**src/rtl/seq_mult_unit_if.sv**
```systemverilog
// Handshake and data bundle between the EX-stage control and the sequential
// multiplier.
//   master : drives Start/Signed_Op/Abort/Op_A/Op_B, observes status and product
//   slave  : the multiplier itself
// Signals:
//   Start      launch request (sampled only when the unit is idle)
//   Signed_Op  1 = MULT (two's complement), 0 = MULTU
//   Abort      pipeline flush, cancels an in-flight operation
//   Op_A/Op_B  multiplicand (rs) / multiplier (rt)
//   Busy       unit is not idle
//   Done       one-cycle completion pulse (HI/LO write enable, stall release)
//   Hi_Out     product upper half, held between operations
//   Lo_Out     product lower half, held between operations
interface seq_mult_unit_if #(
  parameter int unsigned WIDTH = 32
);
  logic             Start;
  logic             Signed_Op;
  logic             Abort;
  logic [WIDTH-1:0] Op_A;
  logic [WIDTH-1:0] Op_B;
  logic             Busy;
  logic             Done;
  logic [WIDTH-1:0] Hi_Out;
  logic [WIDTH-1:0] Lo_Out;

  modport master (
    output Start, Signed_Op, Abort, Op_A, Op_B,
    input  Busy, Done, Hi_Out, Lo_Out
  );

  modport slave (
    input  Start, Signed_Op, Abort, Op_A, Op_B,
    output Busy, Done, Hi_Out, Lo_Out
  );
endinterface

```
**src/rtl/seq_mult_unit.sv**
```systemverilog
// Multi-cycle shift-add multiplier for MULT/MULTU, feeding the HI/LO registers.
// One operation takes WIDTH+2 clock edges from the Start edge; the product is
// presented on Hi_Out/Lo_Out together with a one-cycle Done pulse.
// Ports:
//   Clk  rising-edge clock
//   Rst  asynchronous active-high reset
//   bus  seq_mult_unit_if slave modport (Start, Signed_Op, Abort, Op_A, Op_B in;
//        Busy, Done, Hi_Out, Lo_Out out)
module seq_mult_unit #(
  parameter int unsigned WIDTH = 32
) (
  input  logic           Clk,
  input  logic           Rst,
  seq_mult_unit_if.slave bus
);

  localparam int unsigned CW = $clog2(WIDTH + 1);

  typedef enum logic [1:0] {
    IDLE,
    RUN,
    FIX,
    DONE
  } state_t;

  state_t             state;
  state_t             state_next;

  logic [WIDTH-1:0]   mcand;
  logic [WIDTH-1:0]   mplier;
  logic [WIDTH:0]     acc_hi;
  logic               neg;
  logic [CW-1:0]      count;

  logic [WIDTH:0]     sum;
  logic [2*WIDTH-1:0] product;
  logic [2*WIDTH-1:0] result;
  logic [WIDTH-1:0]   a_mag;
  logic [WIDTH-1:0]   b_mag;

  // State register
  always_ff @(posedge Clk or posedge Rst) begin
    if (Rst) begin
      state <= IDLE;
    end else begin
      state <= state_next;
    end
  end

  // Next-state logic; Abort only matters while an operation is in flight
  always_comb begin
    state_next = state;
    unique case (state)
      IDLE: if (bus.Start) state_next = RUN;
      RUN: begin
        if (bus.Abort)            state_next = IDLE;
        else if (count == CW'(1)) state_next = FIX;
      end
      FIX:  state_next = bus.Abort ? IDLE : DONE;
      DONE: state_next = IDLE;
      default: state_next = IDLE;
    endcase
  end

  // Status outputs
  always_comb begin
    bus.Busy = (state != IDLE);
    bus.Done = (state == DONE);
  end

  // Operand magnitudes; negating the most negative value wraps to itself,
  // which is the correct unsigned magnitude.
  always_comb begin
    a_mag = (bus.Signed_Op && bus.Op_A[WIDTH-1]) ? -bus.Op_A : bus.Op_A;
    b_mag = (bus.Signed_Op && bus.Op_B[WIDTH-1]) ? -bus.Op_B : bus.Op_B;
  end

  // Partial sum keeps the carry in acc_hi's extra bit
  always_comb begin
    sum     = acc_hi + (mplier[0] ? {1'b0, mcand} : '0);
    product = {acc_hi[WIDTH-1:0], mplier};
    result  = neg ? -product : product;
  end

  always_ff @(posedge Clk or posedge Rst) begin
    if (Rst) begin
      mcand      <= '0;
      mplier     <= '0;
      acc_hi     <= '0;
      neg        <= 1'b0;
      count      <= '0;
      bus.Hi_Out <= '0;
      bus.Lo_Out <= '0;
    end else begin
      unique case (state)
        IDLE: begin
          if (bus.Start) begin
            mcand  <= a_mag;
            mplier <= b_mag;
            acc_hi <= '0;
            neg    <= bus.Signed_Op & (bus.Op_A[WIDTH-1] ^ bus.Op_B[WIDTH-1]);
            count  <= CW'(WIDTH);
          end
        end
        RUN: begin
          // {sum, mplier} >> 1: consumed multiplier bits make room for the
          // low product bits shifting in from the accumulator.
          acc_hi <= {1'b0, sum[WIDTH:1]};
          mplier <= {sum[0], mplier[WIDTH-1:1]};
          count  <= count - CW'(1);
        end
        FIX: begin
          if (!bus.Abort) begin
            bus.Hi_Out <= result[2*WIDTH-1:WIDTH];
            bus.Lo_Out <= result[WIDTH-1:0];
          end
        end
        default: ;
      endcase
    end
  end

endmodule

```
**src/flat_wrapper.sv**
```systemverilog
// flat-port wrapper written by rule: the top's interface ports become plain ports
module seq_mult_unit_flat 
#(
  parameter int unsigned WIDTH = 32
)
  (Clk, Rst, bus_Start, bus_Signed_Op, bus_Abort, bus_Op_A, bus_Op_B, bus_Busy, bus_Done, bus_Hi_Out, bus_Lo_Out);
  seq_mult_unit_if #(.WIDTH(WIDTH)) bus_i ();
  input  logic Clk;
  input  logic Rst;
  input wire logic [$bits(bus_i.Start)-1:0] bus_Start;
  input wire logic [$bits(bus_i.Signed_Op)-1:0] bus_Signed_Op;
  input wire logic [$bits(bus_i.Abort)-1:0] bus_Abort;
  input wire logic [$bits(bus_i.Op_A)-1:0] bus_Op_A;
  input wire logic [$bits(bus_i.Op_B)-1:0] bus_Op_B;
  output wire logic [$bits(bus_i.Busy)-1:0] bus_Busy;
  output wire logic [$bits(bus_i.Done)-1:0] bus_Done;
  output wire logic [$bits(bus_i.Hi_Out)-1:0] bus_Hi_Out;
  output wire logic [$bits(bus_i.Lo_Out)-1:0] bus_Lo_Out;
  assign bus_i.Start = bus_Start;
  assign bus_i.Signed_Op = bus_Signed_Op;
  assign bus_i.Abort = bus_Abort;
  assign bus_i.Op_A = bus_Op_A;
  assign bus_i.Op_B = bus_Op_B;
  assign bus_Busy = bus_i.Busy;
  assign bus_Done = bus_i.Done;
  assign bus_Hi_Out = bus_i.Hi_Out;
  assign bus_Lo_Out = bus_i.Lo_Out;
  seq_mult_unit #(.WIDTH(WIDTH)) u_core (.Clk(Clk), .Rst(Rst), .bus(bus_i));
endmodule
```
**config.mk**
```make
export PLATFORM = asap7
export DESIGN_NAME = seq_mult_unit_flat
export DESIGN_NICKNAME = d
export VERILOG_FILES = /design/src/rtl/seq_mult_unit_if.sv /design/src/rtl/seq_mult_unit.sv /design/src/flat_wrapper.sv
export SDC_FILE = /design/constraint.sdc
export NUM_CORES = 1
export LEC_CHECK = 0
export BUFFER_PORTS_ARGS = -buffer_cell BUFx2_ASAP7_75t_R
export CAP_MARGIN = 0
export CORE_UTILIZATION = 60
export CORNER = TC
export DETAILED_ROUTE_END_ITERATION = 7
export HOLD_SLACK_MARGIN = 2.0
export PLACE_DENSITY = 0.82
export SLEW_MARGIN = 20
export SYNTH_ARGS = -nofsm -noshare
export SYNTH_HDL_FRONTEND = slang
export SYNTH_SLANG_ARGS = --single-unit
```
**constraint.sdc**
```tcl
# times in ps, capacitances in fF
create_clock -name Clk -period 1045 [get_ports Clk]
set_input_delay 209 -clock Clk [delete_from_list [all_inputs] [get_ports Clk]]
set_output_delay 209 -clock Clk [all_outputs]
set_load 2 [all_outputs]
```
==> impl_metrics.yaml, run 1 <==
synthesis:
  synthFlopType: "DFFASRHQNx1"
  post-synth-top-area-cell: "DFFASRHQNx1"
  synth_most_common_cell: "AO21x1"
  syn_area_sq_um: 189
  synth_top_area_frac: 0.339
  ys_seq_elements: 169
  yosys_warnings: 1
  syn_area_per_cell_sq_um: 0.135
  synth_common_cells: "AO21x1, DFFASRHQNx1, AND2x2"
  yosysUniqueCellTypes: 34
  synthCells: 1403
  synthArstFlopShare: 1.00
  synth.area.top_cells: "DFFASRHQNx1, XNOR2x2, AO21x1"
  seq_area_frac_synth: 0.339
sta:
  slew_headroom: 0.291
  fin_hold_ws_ps: 65.1
  skew_ps: 7.24
  hold_violations: 0
  max_clock_freq_mhz: 1790
  slew_violations: 0
  setup_viol: 0
  fin_crit_sh: 0.536
  post-route-min-period_ps: 560
  tns_ps: 0
  worst_slew_pin_slew_ps: 227
  rsz0062_at_grt: "false"
cells_and_area:
  syn_to_final_growth_pct: 11.4
  final_area_sq_um: 211
  final_layout_size_suffix_gt1_frac: 0.372
  stdcell_count: 1780
  final_nets: 1707
  final_core_util: 0.678
  antenna_cells: 0
grt:
  grt_overflow_total: 0
  grt_max_degree: 99
  grt_pass1_vias: 12300
  grt_pass1_wl_um: 6100
  grt_use_total: 0.120
routing:
  antenna_left: 0
  routed-via-count: 14000
  routed_wl_um: 3890
  m4_length_um: 479
  wl_m3_um: 1820
  wl_per_cell_um: 2.19
  drt-m2-wl_um: 1510
  drc: 0
  vias_per_cell: 7.85
  drtPass1Iterations: 6
  drtIter0Drc: 430
clocking:
  clock-root-buffer: "BUFx4"
  clkTransAtPathRegs_ps: 18
  cts_setup_buffers: 0
  cts_tree: "done"
  holdBufCountCts: 0
  cts.sinks: 169
  cts_buffer_depth: 2
  cts-htree-levels: 4
  clk_latency_ps: 88
  cts-buffers-inserted: 17
  cts_resized: 0
critical_path:
  crit_type: "reg2reg"
  end_kind: "register"
  start_kind: "register"
  cp.arrival_ps: 619
  cp.required_ps: 1104
  path_max_fanout: 69
floorplanning:
  die_y_um: 19.8
  fp-row-count: 65
  die_area_sq_um: 390
  ios: 135
  fp.dieW_um: 19.8
  floorplan.initialDensity: 0.608
  core_sq_um: 311
place:
  hpwl_um: 2910
  dp.cells: 1746
  dpl-instance-area_sq_um: 204
  portBuffers: 134
  place.gp.congestion: 0.585
worst_hold_path:
  min_path_type: "reg2reg"
job:
  cap_viol_max_count: 0
power:
  p_leak_nw: 152
  p_per_area_mw_per_mm2: 6000
  ir_drop_v: 0.00192
run_status:
  status: "finished, final reports clean"
[worst max-delay path, cell delays in order (launching register included)]
cell,delay [ps]
DFFASRHQNx1,87
BUFx6f,58
NOR3x1,55
FAx1,55
AO221x1,40
OA22x2,31
AOI211x1,25
OA31x2,39
OA31x2,27
OR3x1,37
XNOR2x2,31
OAI22x1,14
[layout by cell type, fill, tap and decap left out, types with 3 or more instances in the layout]
cell type,instances
AND2x2,112
AO221x1,9
OAI21x1,43
AND5x1,18
XNOR2x2,103
AND3x1,61
TIEHIx1,169
DFFASRHQNx1,169
BUFx10,16
OR3x1,57
OR2x2,30
NAND2x1,64
OR4x1,6
INVx4,4
OAI22x1,30
BUFx6f,3
BUFx3,5
AO32x1,11
OA21x2,97
AOI21x1,10
AO21x1,171
OR5x1,8
XOR2x2,51
OA222x2,4
AOI211x1,20
OA22x2,13
BUFx2,135
CKINVDCx5p33,3
INVx1,98
MAJx2,13
AND4x1,38
OA31x2,3
NOR2x1,51
OA211x2,8
[worst paths after layout]
check	startpoint	end	slack (ps)	depth (start not counted)
setup / recovery	u_core.mplier[0]	u_core.acc_hi[23]	485	11
hold / removal	u_core.bus.Hi_Out[28]	u_core.bus.Hi_Out[28]	65	1
setup reg to reg	u_core.mplier[0]	u_core.acc_hi[23]	485	11
hold reg to reg	u_core.bus.Hi_Out[28]	u_core.bus.Hi_Out[28]	65	1
max in group asynchronous	Rst	u_core.mcand[15]	726	3
min in group asynchronous	Rst	u_core.bus.Lo_Out[21]	143	2
[state kept, by name (all words and copies together), names as in the netlist]
register and flops:
u_core.bus.Lo_Out 32, u_core.acc_hi 32, u_core.bus.Hi_Out 32, u_core.count 6, u_core.neg 1, u_core.state 2
u_core.mcand 32, u_core.mplier 32
[logic make-up after synthesis]
| group | after synthesis | synth area share |
|---|---|---|
| buf+inv | 196 | 0.0603 |
| simple gates | 447 | 0.215 |
| xor+xnor | 154 | 0.131 |
| other cells | 1 | 0.000231 |
| fa+ha+maj | 14 | 0.0101 |
| flops | 169 | 0.339 |
| compound gates | 422 | 0.245 |
[through the flow]
stage	setup slack (ps)	total power, mW
2_1_floorplan	376	1.01
6_report	485	1.26
4_1_cts	506	1.25
5_1_grt	479	1.30
3_3_place_gp	424	1.08
3_5_place_dp	422	1.09
[per-layer routing]
layer	global-route usage	vias to the layer above	part of all wire
M6	0	0	0
M5	0.0256	0	0.021
M3	0.226	1082	0.47
M1	-	5170	-
M4	0.0284	79	0.12
M7	0	-	0
M2	0.311	7646	0.39
[cell type report]
class	instances	area (sq um)
tie cells	169	7.39
fillers	1628	100
clock inverters	14	2.78
inverters	99	4.37
multi-input cells	1037	114
flip-flops and latches	169	64.1
clock buffers	18	3.44
well taps	130	3.79
repair buffers	144	11.3
[power breakdown]
group	total [mW]	switching, mW	internal, mW
Combinational	0.708	0.326	0.382
Sequential	0.393	0.124	0.270
Clock	0.163	0.0856	0.0769
Note: power is estimated with default switching activity, not from simulation.
==> run 2, diff against run 1 <==
- ABC_AREA: unset -> 1
- CORE_UTILIZATION: 60 -> 56
- PLACE_DENSITY: 0.82 -> 0.8
- clock period: 1045 -> 510 ps (I/O delays scaled with it)
==> run 2 against run 1 <==
Against the previous run:
- die area is 19% higher
- sequential share of layout area is 3.3 points lower
- largest cell class unchanged
- clock power is 110% higher
- synthesized cell count is 21% higher
- cell count is 19% higher
- clock-buffer cell count is 2 higher
- wire length is 16% higher
- sequential cell count stayed put
==> impl_metrics.yaml, run 2 <==
run_status:
  status: "finished, final reports clean"
synthesis:
  yosys_warnings: 1
  synth_common_cells: "INVx1, NOR2x1, AO21x1"
  seq_area_frac_synth: 0.299
  post-synth-top-area-cell: "DFFASRHQNx1"
  syn_area_sq_um: 214
  synthFlopType: "DFFASRHQNx1"
  syn_area_per_cell_sq_um: 0.126
  synthArstFlopShare: 1.00
  ys_seq_elements: 169
  yosysUniqueCellTypes: 39
  synthCells: 1704
  synth_top_area_frac: 0.299
  synth_most_common_cell: "INVx1"
  synth.area.top_cells: "DFFASRHQNx1, OAI21x1, NOR2x1"
sta:
  tns_ps: 0
  post-route-min-period_ps: 439
  slew_violations: 0
  max_clock_freq_mhz: 2280
  rsz0062_at_grt: "false"
  fin_crit_sh: 0.860
  fin_hold_ws_ps: 36.9
  setup_viol: 0
  skew_ps: 6.26
  hold_violations: 0
  worst_slew_pin_slew_ps: 223
  slew_headroom: 0.303
critical_path:
  cp.arrival_ps: 506
  cp-startpoint: "u_core.mplier[0]"
  start_kind: "register"
  reg2reg_depth: 11
  path_max_fanout: 56
  crit_type: "reg2reg"
  end_kind: "register"
  cp.required_ps: 577
  timing.rr.start: "u_core.mplier[0]"
routing:
  vias_per_cell: 7.36
  routed-via-count: 15600
  drtPass1Iterations: 4
  wl_per_cell_um: 2.13
  routed_wl_um: 4520
  antenna_left: 0
  drc: 0
  drtIter0Drc: 298
cells_and_area:
  multi_input_area_sq_um: 133
  final_cell_mix: "INVx1, NOR2x1, AO21x1, DFFASRHQNx1, TIEHIx1"
  final_layout_size_suffix_gt1_frac: 0.261
  final_nets: 2033
  layout_commonest_cell: "INVx1"
  seqCellArea_sq_um: 64.1
  final_area_sq_um: 236
  nFillCells: 1965
  syn_to_final_growth_pct: 10.3
  final_core_util: 0.623
  antenna_cells: 0
floorplanning:
  die_area_sq_um: 464
  die_y_um: 21.5
  ios: 135
  core_sq_um: 379
  fp-row-count: 72
  fp.dieW_um: 21.5
  floorplan.initialDensity: 0.565
clocking:
  cts_resized: 0
  clkTransAtPathRegs_ps: 19
  holdBufCountCts: 0
  clk_latency_ps: 89
  cts_buffer_depth: 2
  cts-htree-levels: 4
  clock-root-buffer: "BUFx4"
  cts.sinks: 169
  cts-buffers-inserted: 17
  cts_tree: "done"
  cts_setup_buffers: 0
worst_hold_path:
  hold_start: "bus_Op_A[0]"
  hold_depth: 2
  min_path_type: "in2reg"
power:
  switchingPower_mw: 1.44
  total_power_mw: 3.07
  combPwrFrac: 0.613
  p_leak_nw: 161
  sw_frac_of_total: 0.470
  ir_drop_v: 0.00547
  p_seq_frac: 0.277
  clkPwrFrac: 0.110
  p_int_mw: 1.62
  p_per_area_mw_per_mm2: 13000
place:
  hpwl_um: 3680
  portBuffers: 134
  place.gp.congestion: 0.636
  dpl-instance-area_sq_um: 230
grt:
  grt_max_degree: 77
  grt_overflow_total: 0
  grt_pass1_wl_um: 7130
  grt_pass1_vias: 13900
  grt_use_total: 0.120
job:
  cap_viol_max_count: 0
[run 2: metrics by stage]
stage / std cells / setup WS, ps
after detailed placement: 2088 / 88.3
after global placement: 2088 / 94.6
final: 2120 / 71.5
after floorplan: 1872 / 113
after CTS: 2120 / 87.0
after global routing: 2120 / 68.8
[run 2: layer usage]
metal,global-route usage,routed length (um)
M2,0.308,1800
M3,0.228,2130
M4,0.0319,517
M5,0.0193,72
M6,0,0
M7,0,0
[run 2: final timing paths]
check                      slack, ps                     to
min reg2reg                       57  u_core.bus.Lo_Out[28]
max                               71      u_core.acc_hi[28]
max in group asynchronous        327       u_core.mcand[23]
min                               37        u_core.mcand[0]
max reg2reg                       71      u_core.acc_hi[28]
min in group asynchronous         40  u_core.bus.Lo_Out[11]
[run 2: cell families (layout without fill, tap and decap cells)]
kind of cell,after synthesis,after routing,synth area share
flops,169,169,0.299
fa+ha+maj,1,1,0.000954
simple gates,599,599,0.279
other cells,1,169,0.000204
compound gates,514,514,0.258
xor+xnor,110,110,0.0824
buf+inv,310,414,0.0801
[run 2: cell type report]
cell class              count  area share
clock inverters            12     0.00852
flip-flops and latches    169       0.271
repair buffers            150      0.0485
inverters                 232      0.0439
multi-input cells        1224       0.562
well taps                 144      0.0178
clock buffers              20      0.0163
tie cells                 169      0.0313
[run 2: critical path, cell delays in order, from the launching register on]
cell,delay [ps]
DFFASRHQNx1,94
BUFx6f,47
OR3x1,61
NAND2x2,35
NOR2x2,26
NAND2x2,22
NOR2x1,20
NAND2x1,18
AOI21x1,16
OAI21x1,17
NAND2x1,12
OAI21x1,17
[run 2: power groups by stage]
| stage | Combinational, mW | Sequential (mW) | Clock [mW] |
|---|---|---|---|
| 2_1_floorplan | 1.70 | 0.781 | 0 |
| 3_5_place_dp | 1.87 | 0.854 | 0 |
| 5_1_grt | 1.96 | 0.861 | 0.352 |
| 6_report | 1.88 | 0.850 | 0.337 |
| 3_3_place_gp | 1.85 | 0.850 | 0 |
| 4_1_cts | 1.87 | 0.845 | 0.340 |
==> run 3, diff against run 2 <==
- CTS_BUF_LIST: unset -> BUFx8_ASAP7_75t_R
- clock period: 510 -> 365 ps (I/O delays scaled with it)
==> run 3 against run 2 <==
Against the previous run:
- worst setup slack worse by 86 ps
- sequential power is 32% higher
- the run now ends with setup timing unresolved
- critical path type unchanged
- hold slack got worse by 9.5 ps
- critical path depth up 2
==> impl_metrics.yaml, run 3 (synthesis results as in run 2) <==
power:
  switchingPower_mw: 2.09
  clkPwrFrac: 0.089
  sw_frac_of_total: 0.459
  combPwrFrac: 0.665
  p_seq_frac: 0.247
  ir_drop_v: 0.00845
  p_int_mw: 2.46
  p_leak_nw: 191
  p_per_area_mw_per_mm2: 18000
routing:
  antenna_left: 0
  routed-via-count: 16500
  vias_per_cell: 7.19
  routed_wl_um: 4800
  wl_per_cell_um: 2.09
  drtIter0Drc: 351
  drc: 0
  drtPass1Iterations: 4
floorplanning:
  ios: 135
  fp.dieW_um: 21.5
  floorplan.initialDensity: 0.565
  die_y_um: 21.5
  core_sq_um: 379
  die_area_sq_um: 464
  fp-row-count: 72
grt:
  grt_pass1_wl_um: 7600
  grt_overflow_total: 0
  grt_max_degree: 77
  grt_use_total: 0.128
  grt_pass1_vias: 15100
sta:
  post-route-min-period_ps: 379
  rsz0062_at_grt: "true"
  fin_crit_sh: 1.04
  skew_ps: 5.57
  hold_violations: 0
  max_clock_freq_mhz: 2640
  slew_violations: 0
  worst_slew_pin_slew_ps: 167
  slew_headroom: 0.479
  setup_viol: 23
  worst_slack_ps: -14.4
  tns_ps: -219
run_status:
  violations: "setup timing"
  status: "finished, violations left"
cells_and_area:
  layout_commonest_cell: "INVx1"
  final_cell_mix: "INVx1, NOR2x1, AO21x1, DFFASRHQNx1, TIEHIx1"
  final_core_util: 0.668
  antenna_cells: 0
  final_layout_size_suffix_gt1_frac: 0.328
  multi_input_area_sq_um: 134
  nFillCells: 1960
  seqCellArea_sq_um: 64.1
  syn_to_final_growth_pct: 18.3
  final_nets: 2210
critical_path:
  reg2reg_depth: 13
  timing.rr.start: "u_core.mplier[0]"
  path_max_fanout: 8
  cp-startpoint: "u_core.mplier[0]"
  cp.arrival_ps: 424
  end_kind: "register"
  start_kind: "register"
  cp.required_ps: 409
  crit_type: "reg2reg"
clocking:
  cts_buffer_depth: 2
  cts-htree-levels: 4
  cts.sinks: 169
  cts_tree: "done"
  clkTransAtPathRegs_ps: 21
  cts-buffers-inserted: 17
  clock-root-buffer: "BUFx8"
  clk_latency_ps: 68
place:
  hpwl_um: 3910
  portBuffers: 134
  place.gp.congestion: 0.612
worst_hold_path:
  min_path_type: "in2async"
job:
  cap_viol_max_count: 0
run 3: final timing paths:
check	slack, ps	endpoint
max	-14	u_core.acc_hi[13]
min	27	u_core.bus.Lo_Out[10]
max reg2reg	-14	u_core.acc_hi[13]
min reg2reg	57	u_core.bus.Hi_Out[9]
max in group asynchronous	235	u_core.acc_hi[22]
min in group Clk	28	u_core.mcand[0]
run 3: through the flow:
stage	instances	cell area, sq um	hold WS, ps	setup slack, ps	total power, mW
4_1_cts	2284	251	26.6	-8.84	4.50
2_1_floorplan	1872	221	54.8	-20.6	3.47
3_3_place_gp	2241	244	58.1	-9.18	4.01
5_1_grt	2296	253	23.0	-23.0	4.72
3_5_place_dp	2241	244	57.5	-16.5	4.05
6_report	2296	253	27.5	-14.4	4.56
run 3: power by group through the flow:
stage          combinational (mW)  clock [mW]  sequential (mW)
3_5_place_dp                 2.92           0             1.13
5_1_grt                      3.16       0.422             1.14
6_report                     3.03       0.404             1.12
4_1_cts                      2.98       0.406             1.12
2_1_floorplan                2.38           0             1.09
3_3_place_gp                 2.88           0             1.13
run 3: layout make-up:
cell class | count | area share
sequential | 169 | 0.253
clock buffer | 18 | 0.0124
multi-input combinational | 1224 | 0.528
timing repair buffer | 327 | 0.113
clock inverter | 13 | 0.00633
tie | 169 | 0.0292
inverter | 232 | 0.0415
tap | 144 | 0.0166
run 3: routing by layer:
metal,wire length [um],vias up,global-route usage,share of wire
M1,-,6254,-,-
M2,1730,8953,0.324,0.36
M3,2300,1202,0.249,0.48
M4,673,104,0.0337,0.14
M5,88,4,0.0189,0.018
M6,7,0,0,0.0015
M7,0,-,0,0
run 3: critical path, cell delays in order, from the launching register on:
cell and delay [ps]:
DFFASRHQNx1 64, BUFx3 29, BUFx12f 23, BUFx12f 20, OR3x2 43, NAND2x2 22
NOR2x2 22, NAND2x1 17, INVx2 14, NAND2x2 13, NOR2x1 13, NOR2x1 19
XNOR2x2 39, OAI22x1 12
run 3: timing repair:
item,CTS,global route
gates resized for setup,22,17
pin swaps,39,33
hold buffers,0,0
cloned,1,2
endpoints found under the setup margin,29,36
setup buffers,11,10
